### src/rtl/led_driver_if.sv
// Parallel-pattern / serial-LED bundle between a pattern source and led_driver.
interface led_driver_if #(
  parameter int DATA_W = 16
);
  logic [DATA_W-1:0] i_Data16;
  logic              o_LEDData;
  logic              o_LEDLatch;

  modport master (
    output i_Data16,
    input  o_LEDData,
    input  o_LEDLatch
  );

  modport slave (
    input  i_Data16,
    output o_LEDData,
    output o_LEDLatch
  );
endinterface

### src/rtl/led_driver.sv
// Serialises a parallel LED word MSB-first into a shift-register chain, then strobes the latch.
// Optional build macro LED_DRIVER_INVERT_EN inverts data bits and makes the idle data level 1.
module led_driver #(
  parameter int DATA_W     = 16,
  parameter int GAP_CYCLES = 2
) (
  input  logic        i_CLK,
  input  logic        i_RESET,
  led_driver_if.slave bus
);

  localparam int CNT_W = (DATA_W > 1) ? $clog2(DATA_W) : 1;
  localparam int GAP_W = (GAP_CYCLES > 1) ? $clog2(GAP_CYCLES) : 1;

  localparam logic [CNT_W-1:0] CNT_TOP = CNT_W'(DATA_W - 1);
  localparam logic [GAP_W-1:0] GAP_TOP = GAP_W'((GAP_CYCLES > 0) ? GAP_CYCLES - 1 : 0);

  localparam logic [1:0] S_LOAD  = 2'd0;
  localparam logic [1:0] S_SHIFT = 2'd1;
  localparam logic [1:0] S_LATCH = 2'd2;
  localparam logic [1:0] S_GAP   = 2'd3;

`ifdef LED_DRIVER_INVERT_EN
  localparam logic IDLE_BIT = 1'b1;
`else
  localparam logic IDLE_BIT = 1'b0;
`endif

  logic [1:0]        r_state;
  logic [DATA_W-1:0] r_shadow;
  logic [CNT_W-1:0]  r_bit_cnt;
  logic [GAP_W-1:0]  r_gap_cnt;
  logic              r_led_data;
  logic              r_led_latch;

  // NOTE: all state uses non-blocking assignments so every register samples
  // pre-edge values; blocking here would create order-dependent simulation.
  always_ff @(posedge i_CLK) begin
    if (!i_RESET) begin
      r_state     <= S_LOAD;
      r_shadow    <= '0;
      r_bit_cnt   <= '0;
      r_gap_cnt   <= '0;
      r_led_data  <= IDLE_BIT;
      r_led_latch <= 1'b0;
    end else begin
      // NOTE: outputs default to idle each cycle so only the active state
      // needs to override them; no path leaves an output unassigned.
      r_led_data  <= IDLE_BIT;
      r_led_latch <= 1'b0;

      case (r_state)
        S_LOAD: begin
          r_shadow  <= bus.i_Data16;
          r_bit_cnt <= CNT_TOP;
          r_state   <= S_SHIFT;
        end

        S_SHIFT: begin
          r_led_data <= r_shadow[r_bit_cnt] ^ IDLE_BIT;
          if (r_bit_cnt == '0) begin
            r_state <= S_LATCH;
          end else begin
            r_bit_cnt <= r_bit_cnt - 1'b1;
          end
        end

        S_LATCH: begin
          r_led_latch <= 1'b1;
          if (GAP_CYCLES == 0) begin
            r_state <= S_LOAD;
          end else begin
            r_gap_cnt <= GAP_TOP;
            r_state   <= S_GAP;
          end
        end

        S_GAP: begin
          if (r_gap_cnt == '0) begin
            r_state <= S_LOAD;
          end else begin
            r_gap_cnt <= r_gap_cnt - 1'b1;
          end
        end

        default: r_state <= S_LOAD;
      endcase
    end
  end

  assign bus.o_LEDData  = r_led_data;
  assign bus.o_LEDLatch = r_led_latch;

endmodule

### src/flat_wrapper.sv
// flat-port wrapper written by rule: the top's interface ports become plain ports
module led_driver_flat 
#(
  parameter int DATA_W     = 16,
  parameter int GAP_CYCLES = 2
)
  (i_CLK, i_RESET, bus_i_Data16, bus_o_LEDData, bus_o_LEDLatch);
  led_driver_if #(.DATA_W(DATA_W)) bus_i ();
  input  logic i_CLK;
  input  logic i_RESET;
  input wire logic [$bits(bus_i.i_Data16)-1:0] bus_i_Data16;
  output wire logic [$bits(bus_i.o_LEDData)-1:0] bus_o_LEDData;
  output wire logic [$bits(bus_i.o_LEDLatch)-1:0] bus_o_LEDLatch;
  assign bus_i.i_Data16 = bus_i_Data16;
  assign bus_o_LEDData = bus_i.o_LEDData;
  assign bus_o_LEDLatch = bus_i.o_LEDLatch;
  led_driver #(.DATA_W(DATA_W), .GAP_CYCLES(GAP_CYCLES)) u_core (.i_CLK(i_CLK), .i_RESET(i_RESET), .bus(bus_i));
endmodule
### config.mk
export PLATFORM = ihp-sg13g2
export DESIGN_NAME = led_driver_flat
export DESIGN_NICKNAME = d
export VERILOG_FILES = /design/src/rtl/led_driver_if.sv /design/src/rtl/led_driver.sv /design/src/flat_wrapper.sv
export SDC_FILE = /design/constraint.sdc
export NUM_CORES = 1
export LEC_CHECK = 0
export BUFFER_PORTS_ARGS = -buffer_cell sg13g2_buf_1
export CAP_MARGIN = 30
export CORE_UTILIZATION = 49
export DETAILED_ROUTE_END_ITERATION = 6
export GPL_TIMING_DRIVEN = 0
export PLACE_DENSITY = 0.69
export SETUP_SLACK_MARGIN = 0.3
export SKIP_CTS_REPAIR_TIMING = 1
export SYNTH_ARGS = -nofsm -noshare
export SYNTH_HDL_FRONTEND = slang
export SYNTH_SLANG_ARGS = --single-unit
export TNS_END_PERCENT = 30
### constraint.sdc
create_clock -name i_CLK -period 2.65 [get_ports i_CLK]
set_clock_uncertainty 0.2 [all_clocks]
set_input_delay 0.1325 -clock i_CLK [delete_from_list [all_inputs] [get_ports i_CLK]]
set_output_delay 0.1325 -clock i_CLK [all_outputs]
set_load 0.005 [all_outputs]
==> results of run 1 <==
## routing by layer
layer   up-vias  part of all wire
Metal3       27              0.40
Metal4        0             0.035
Metal2      468              0.57
Metal1      603                 -
Metal5        -                 0
## cells in the mapped netlist (2+ instances only)
cell and count:
dfrbpq_1 25, o21ai_1 23, a21oi_1 22, nand2_1 17
mux2_1 7, buf_1 5, nand2b_1 4, nor2_1 4
buf_2 3, inv_1 3, buf_8 2, mux2_2 2
mux4_1 2, nand3b_1 2
## cell type report
type	count	area [sq um]	area share
buffer	11	156	0.0503
clock buffer	5	45.4	0.0146
clock inverter	3	16.3	0.00526
inverter	3	16.3	0.00526
multi-input combinational	91	965	0.311
sequential	25	1220	0.395
tie	25	181	0.0585
timing repair buffer	46	497	0.160
## where the power goes
part	internal, mW	switching [mW]
registers	0.542	0.0152
logic	0.0811	0.0637
clock network	0.0414	0.0801
## state kept, by name (all words and copies together) (netlist names)
signal	cells
u_core.r_state	2
u_core.r_bit_cnt	4
u_core.bus.o_LEDLatch	1
u_core.bus.o_LEDData	1
u_core.r_gap_cnt	1
u_core.r_shadow	16
## worst max-delay path by stage
| stage | to | depth (start not counted) | start | slack [ns] |
|---|---|---|---|---|
| after floorplan | u_core.bus.o_LEDData$_SDFF_PN0_ | 5 | u_core.r_bit_cnt[2]$_SDFFE_PN0P_ | 1.57 |
| after global placement | u_core.bus.o_LEDData$_SDFF_PN0_ | 5 | u_core.r_bit_cnt[2]$_SDFFE_PN0P_ | 1.51 |
| after detailed placement | u_core.bus.o_LEDData$_SDFF_PN0_ | 6 | u_core.r_bit_cnt[2]$_SDFFE_PN0P_ | 1.27 |
| after CTS | u_core.bus.o_LEDData$_SDFF_PN0_ | 6 | u_core.r_bit_cnt[2]$_SDFFE_PN0P_ | 1.23 |
| after global routing | u_core.r_shadow[14]$_SDFFE_PN0P_ | 6 | u_core.r_state[0]$_SDFFE_PN0P_ | 1.07 |
| final | u_core.r_shadow[14]$_SDFFE_PN0P_ | 6 | u_core.r_state[0]$_SDFFE_PN0P_ | 1.18 |
## logic make-up after synthesis
kind of cell / Yosys count / share of synthesized area
buffers and inverters: 14 / 0.0727
AO/OA/AOI/OAI: 46 / 0.178
other: 1 / 0.00306
AND/OR/NAND/NOR: 34 / 0.126
multiplexers: 11 / 0.103
flip-flops: 25 / 0.517
## critical path, cell delays in order (launching register included)
cell and delay [ns]:
dfrbpq_1 0.19, buf_2 0.09, buf_1 0.11, buf_1 0.20, o21ai_1 0.10, a21oi_1 0.08
dlygate4sd3_1 0.37
## through the flow
stage / power (mW) / area, sq um / utilization
floorplan: 0.661 / 2540 / -
global placement: 0.686 / 2680 / 0.570
detailed placement: 0.695 / 2750 / 0.584
CTS: 0.811 / 2810 / 0.597
global route: 0.857 / 3100 / 0.660
finish: 0.824 / 3100 / 0.660
==> impl_metrics.tcl, run 1 <==
set metrics [dict create \
    dp_cells 183 \
    die_y_um 105 \
    synth.area.top_cells "dfrbpq_1 52%, o21ai_1 8.8%, a21oi_1 8.4%" \
    root_buffer "buf_2" \
    dp_slack_ns 1.27 \
    drt-metal2-wl_mm 2.43 \
    grt_start_max_net_pins 9 \
    grt_use_total 0.0550 \
    grt_pass1_wl_mm 6.52 \
    numCtsBuffers 5 \
    antenna_cells 0 \
    rows 18 \
    core_sq_um 4700 \
    grt.overflow.total 0 \
    seq_area_frac_synth 0.517 \
    synth.avg_cell_area_sq_um 18.1 \
    start_util 0.504 \
    leakagePower_nw 120 \
    r2r_start "u_core.r_state[0]$_SDFFE_PN0P_" \
    syn-cell-area_sq_um 2370 \
    post-dp-hpwl_mm 3.15 \
    antenna_found_initial 0 \
    cp_max_fo 8 \
    r2r_cells 6 \
    place.gp.congestion 0.509 \
    die_width_um 105 \
    htreeDepth 2 \
    drc 0 \
    drive_gt1_frac 0.0861 \
    metal3_usage 0.0802 \
    synth-main-ff-cell "dfrbpq_1" \
    synth_area_leader_cell "dfrbpq_1" \
    critPathRequiredTime_ns 2.54 \
    top_usage_layer "Metal2" \
    max_cap_viol_count 0 \
    worstSetupPathType "reg -> reg" \
    vdd_drop_max_v 0.00221 \
    drv_fanout 0 \
    die-area_sq_um 10900 \
    io_pins 20 \
    end_kind "flip-flop" \
    io_buffers 19 \
    final_nets 226 \
    hold_depth 2 \
    groute.layer.metal4.usage 0.00135 \
    ant_nets 0 \
    worst_setup_path_start_kind "flip-flop" \
    cts_tree "done" \
    num_vias 1098 \
    setup-violations-final 0 \
    layout_commonest_cell "buf_1" \
    drv_slew 0 \
    wl_mm 4.28 \
    holdCritStartpoint "u_core.r_shadow[13]$_SDFFE_PN0P_" \
    cts.path.max_buffers 2 \
    cp.arrival_ns 1.36 \
    ys_types 24 \
    cts.sinks 25 \
    r2r_slack_ns 1.18 \
    rsz0062_at_grt "false" \
    route.metal4.wl_um 149 \
    hp-class "reg -> reg" \
    relSlewSlack 0.913 \
    fillerInstances 237 \
    clk_pin_slew_ns 0.08 \
    ys_ff_latch 25 \
    worst_pin_slew_ns 0.217 \
    grt_pass1_vias 1065 \
    min_to "u_core.r_shadow[13]$_SDFFE_PN0P_" \
    drtIter0Drc 38 \
    p_per_area_nw_per_um2 266 \
    vias_per_cell 5.25 \
    synthCells 131 \
    holdWs_ns 0.119 \
    nWellTaps 0 \
    status "completed" \
    yosys_warnings 1 \
    area_growth_pct 30.9 \
    synth_top_area_frac 0.517 \
    post-route-period-util 0.554 \
    clock_latency_ns 0.20 \
    timing.rr.end "u_core.r_shadow[14]$_SDFFE_PN0P_" \
    dr.pass1.iters 4 \
    period_needed_ns 1.47 \
    fin_tns_setup_ns 0 \
    mostFrequentLayoutCells "33 x buf_1, 25 x dfrbpq_1, 25 x tiehi, 23 x o21ai_1, 22 x a21oi_1" \
    wl_per_cell_um 20.5 \
    max_freq_ghz 0.682 \
    route.metal3.wl_mm 1.70 \
    hold_violations 0 \
    use_metal2 0.148 \
    final_cells 209 \
    final.setup.worst_slack_ns 1.18 \
]
(Power assumes the default switching activity.)
==> inputs of run 2 (changes only) <==
==> constraint.sdc (replaced) <==
create_clock -name i_CLK -period 1.4 [get_ports i_CLK]
set_clock_uncertainty 0.2 [all_clocks]
set_input_delay 0.07 -clock i_CLK [delete_from_list [all_inputs] [get_ports i_CLK]]
set_output_delay 0.07 -clock i_CLK [all_outputs]
set_load 0.005 [all_outputs]
==> impl_metrics.tcl, run 2 (synthesis results as in run 1) <==
set metrics [dict create \
    cts_tree "done" \
    ant_nets 0 \
    worst_setup_path_start_kind "flip-flop" \
    drive_gt1_frac 0.144 \
    crit_slowest_cell "dfrbpq_2" \
    worst_pin_slew_ns 0.187 \
    grt_pass1_vias 1065 \
    p_per_area_nw_per_um2 489 \
    drc 0 \
    end_kind "flip-flop" \
    path_buf_inv 2 \
    start_util 0.504 \
    status "completed" \
    rows 18 \
    hold_violations 0 \
    io_pins 20 \
    layout_commonest_cell "buf_1" \
    power_mw 1.61 \
    drv_slew 0 \
    dp_slack_ns 0.0159 \
    grt_start_max_net_pins 9 \
    dr.pass1.iters 4 \
    rsz0062_at_grt "true" \
    max_freq_ghz 0.867 \
    power.switching_mw 0.311 \
    antenna_cells 0 \
    root_buffer "buf_2" \
    max_cap_viol_count 0 \
    combPwrFrac 0.202 \
    antenna_found_initial 0 \
    cts.sinks 25 \
    post-dp-hpwl_mm 3.15 \
    vdd_drop_max_v 0.00338 \
    critPathLaunch "u_core.r_bit_cnt[2]$_SDFFE_PN0P_" \
    fin_tns_setup_ns 0 \
    io_buffers 19 \
    period_needed_ns 1.15 \
    clk_pin_slew_ns 0.08 \
    swShare 0.193 \
    relSlewSlack 0.926 \
    cts.path.max_buffers 2 \
    grt_use_total 0.0550 \
    path_common_cell "buf_16" \
    hp-class "reg -> reg" \
    area_growth_pct 38.9 \
    num_vias 1097 \
    final_core_util 0.700 \
    critPathTopFamily "multiplexers" \
    wl_per_cell_um 20.4 \
    drv_fanout 0 \
    htreeDepth 2 \
    largest_register_ff_count 16 \
    critPathRequiredTime_ns 1.29 \
    die-area_sq_um 10900 \
    post-route-period-util 0.824 \
    wl_mm 4.40 \
    path_cells "buf_16 -> buf_16 -> mux2_1 -> mux4_1 -> nand2b_2 -> a21oi_2" \
    leakagePower_nw 115 \
    final.setup.worst_slack_ns 0.247 \
    holdWs_ns 0.120 \
    p_seq_frac 0.655 \
    vias_per_cell 5.08 \
    die_width_um 105 \
    die_y_um 105 \
    place.gp.congestion 0.509 \
    drtIter0Drc 30 \
    cp_max_fo 7 \
    final_nets 233 \
    p_clk_frac 0.142 \
    grt_pass1_wl_mm 6.52 \
    largest_registers "u_core.r_shadow (16), u_core.r_bit_cnt (4), u_core.r_state (2)" \
    largest_register "u_core.r_shadow" \
    clock_latency_ns 0.20 \
    p_int_mw 1.30 \
    nWellTaps 0 \
    grt.overflow.total 0 \
    setup-violations-final 0 \
    r2r_start "u_core.r_bit_cnt[2]$_SDFFE_PN0P_" \
    cp.arrival_ns 1.04 \
    numCtsBuffers 5 \
    mostFrequentLayoutCells "34 x buf_1, 25 x tiehi, 23 x o21ai_1, 23 x dfrbpq_1, 21 x a21oi_1" \
    holdCritStartpoint "u_core.r_shadow[13]$_SDFFE_PN0P_" \
    core_sq_um 4700 \
    worstSetupPathType "reg -> reg" \
    slowest_delay_ns 0.23 \
]
run 2: changes by cell type in the layout (fill, tap and decap cells not counted):
cell,delta
dlygate4sd3_1,-1
dfrbpq_2,+2
buf_4,+3
nand2_1,-2
nor3_1,-1
buf_16,+1
buf_1,+1
buf_8,+4
a21oi_2,+1
nor3_2,+1
dfrbpq_1,-2
nand2_2,+2
buf_2,-1
a21oi_1,-1
run 2: metrics by stage:
stage          instance area, sq um  cells
2_1_floorplan                  2540    155
3_3_place_gp                   2680    174
3_5_place_dp                   2750    183
4_1_cts                        2810    191
5_1_grt                        3290    216
6_report                       3290    216
run 2: worst reg2reg max path, delay by kind of cell, from the launching register on:
family / cells / stage delay, ns
flops: 1 / 0.23
buf+inv: 2 / 0.15
simple gates: 1 / 0.05
mux: 2 / 0.37
compound gates: 1 / 0.05
run 2: layout make-up:
class,instances,area [sq um]
Buffer,11,185
Clock buffer,5,45.4
Clock inverter,3,16.3
Fill cell,214,1410
Inverter,3,16.3
Multi-Input combinational cell,91,985
Sequential cell,25,1230
Tie cell,25,181
Timing Repair Buffer,53,633
run 2: routing by layer:
layer | global-route usage | part of all wire | wire [um] | vias to the layer above
Metal3 | 0.0802 | 0.39 | 1710 | 36
Metal5 | 0 | 0 | 0 | -
Metal2 | 0.148 | 0.58 | 2540 | 443
Metal4 | 0.00135 | 0.035 | 153 | 0
Metal1 | - | - | - | 618
run 2: worst paths after layout:
kind,endpoint,slack [ns],cells past startpoint
max,u_core.bus.o_LEDData$_SDFF_PN0_,0.25,6
min,u_core.r_shadow[13]$_SDFFE_PN0P_,0.12,2
max reg2reg,u_core.bus.o_LEDData$_SDFF_PN0_,0.25,6
min reg2reg,u_core.r_shadow[13]$_SDFFE_PN0P_,0.12,2
run 2: power groups by stage:
stage | Sequential [mW] | Combinational [mW] | Clock [mW]
detailed placement | 1.08 | 0.240 | 0
finish | 1.06 | 0.326 | 0.229
global placement | 1.07 | 0.225 | 0
CTS | 1.05 | 0.242 | 0.239
global route | 1.06 | 0.351 | 0.266
floorplan | 1.07 | 0.184 | 0
==> inputs of run 3 (changes only) <==
--- a/config.mk
+++ b/config.mk
@@ -10,7 +10,7 @@
 export CORE_UTILIZATION = 49
 export DETAILED_ROUTE_END_ITERATION = 6
 export GPL_TIMING_DRIVEN = 0
-export PLACE_DENSITY = 0.69
+export PLACE_DENSITY = 0.72
 export SETUP_SLACK_MARGIN = 0.3
 export SKIP_CTS_REPAIR_TIMING = 1
 export SYNTH_ARGS = -nofsm -noshare
==> constraint.sdc (replaced) <==
create_clock -name i_CLK -period 0.9 [get_ports i_CLK]
set_clock_uncertainty 0.2 [all_clocks]
set_input_delay 0.045 -clock i_CLK [delete_from_list [all_inputs] [get_ports i_CLK]]
set_output_delay 0.045 -clock i_CLK [all_outputs]
set_load 0.005 [all_outputs]
==> impl_metrics.tcl, run 3 (synthesis results as in run 1) <==
set metrics [dict create \
    status "finished, violations left" \
    violations "negative hold slack, negative setup slack" \
    worstSetupPathType "reg -> reg" \
    period_needed_ns 1.15 \
    route.metal4.wl_um 197 \
    wl_mm 4.64 \
    area_growth_pct 37.3 \
    layout_commonest_cell "buf_1" \
    post-route-period-util 1.28 \
    die_y_um 105 \
    root_buffer "buf_2" \
    grt_start_max_net_pins 9 \
    ant_nets 0 \
    final.setup.worst_slack_ns -0.248 \
    drv_slew 0 \
    cp.arrival_ns 1.05 \
    place.gp.congestion 0.475 \
    worst_pin_slew_ns 0.206 \
    die_width_um 105 \
    drt-metal2-wl_mm 2.57 \
    drtIter0Drc 69 \
    relSlewSlack 0.918 \
    drv_fanout 0 \
    largest_register "u_core.r_shadow" \
    clock_latency_ns 0.22 \
    dp_cells 183 \
    leakagePower_nw 117 \
    drive_gt1_frac 0.259 \
    numCtsBuffers 5 \
    max_freq_ghz 0.871 \
    largest_registers "u_core.r_shadow (16), u_core.r_bit_cnt (4), u_core.r_state (2)" \
    cts.path.max_buffers 2 \
    antenna_cells 0 \
    power_mw 2.56 \
    core_sq_um 4700 \
    num_vias 1127 \
    cp_max_fo 2 \
    hold_violations 19 \
    mostFrequentLayoutCells "31 x buf_1, 25 x tiehi, 23 x o21ai_1, 22 x dfrbpq_1, 13 x a21oi_1" \
    cts_tree "done" \
    start_util 0.504 \
    wl_per_cell_um 23.1 \
    grt.overflow.total 0 \
    nWellTaps 0 \
    dr.pass1.iters 4 \
    route.metal3.wl_mm 1.87 \
    final_cells 201 \
    hp-class "in -> reg" \
    die-area_sq_um 10900 \
    antenna_found_initial 0 \
    vias_per_cell 5.61 \
    highest_layer "Metal4" \
    setup-violations-final 25 \
    rsz0062_at_grt "true" \
    largest_register_ff_count 16 \
    grt_pass1_wl_mm 6.60 \
    clk_pin_slew_ns 0.08 \
    vdd_drop_max_v 0.00690 \
    grt_use_total 0.0563 \
    max_cap_viol_count 0 \
    fin_tns_setup_ns -3.16 \
    critPathRequiredTime_ns 0.80 \
    placed_area_sq_um 2750 \
    cts.sinks 25 \
    drc 0 \
    p_per_area_nw_per_um2 788 \
    rows 18 \
    final_cell_area_sq_um 3250 \
    end_kind "flip-flop" \
    htreeDepth 2 \
    grt_pass1_vias 1088 \
    worst_setup_path_start_kind "flip-flop" \
    final_nets 218 \
    post-dp-hpwl_mm 3.20 \
    io_buffers 19 \
    holdWs_ns -0.218 \
    io_pins 20 \
]
## run 3: cell count changes in the layout (fill, tap and decap cells not counted), sizes merged
| cell | delta |
|---|---|
| dlygate4sd3 | -17 |
| buf | +2 |
## run 3: worst paths after layout
check	startpoint	to	slack (ns)	cells past startpoint
setup / recovery	u_core.r_bit_cnt[2]$_SDFFE_PN0P_	u_core.bus.o_LEDData$_SDFF_PN0_	-0.25	5
hold / removal	bus_i_Data16[5]	u_core.r_shadow[5]$_SDFFE_PN0P_	-0.22	3
setup reg to reg	u_core.r_bit_cnt[2]$_SDFFE_PN0P_	u_core.bus.o_LEDData$_SDFF_PN0_	-0.25	5
hold reg to reg	u_core.r_shadow[4]$_SDFFE_PN0P_	u_core.r_shadow[4]$_SDFFE_PN0P_	0.12	2
## run 3: worst max-delay path, stage by stage (launching register included)
cell and delay [ns]:
dfrbpq_2 0.23, buf_1 0.11, mux2_2 0.19, mux4_1 0.21, nand2b_2 0.04, a21oi_2 0.05
## run 3: layout make-up
type | count | area [sq um]
buffer | 11 | 223
clock buffer | 5 | 45.4
clock inverter | 3 | 16.3
fill | 217 | 1450
inverter | 3 | 16.3
multi-input combinational | 91 | 1050
sequential | 25 | 1230
tie | 25 | 181
timing repair buffer | 38 | 490
## run 3: power breakdown
group	switching (mW)	internal, mW	total (mW)
Combinational	0.231	0.321	0.552
Sequential	0.0440	1.60	1.64
Clock	0.246	0.122	0.368
Total	0.521	2.04	2.56
## run 3: stage by stage
step,util,setup slack (ns)
floorplan,-,-0.134
global placement,0.571,-0.184
detailed placement,0.585,-0.450
CTS,0.598,-0.469
global route,0.692,-0.345
finish,0.692,-0.248
## run 3: routing by layer
layer   up-vias  track usage
Metal4        0     0.000903
Metal2      509        0.151
Metal5        -            0
Metal3       29       0.0825
Metal1      589            -
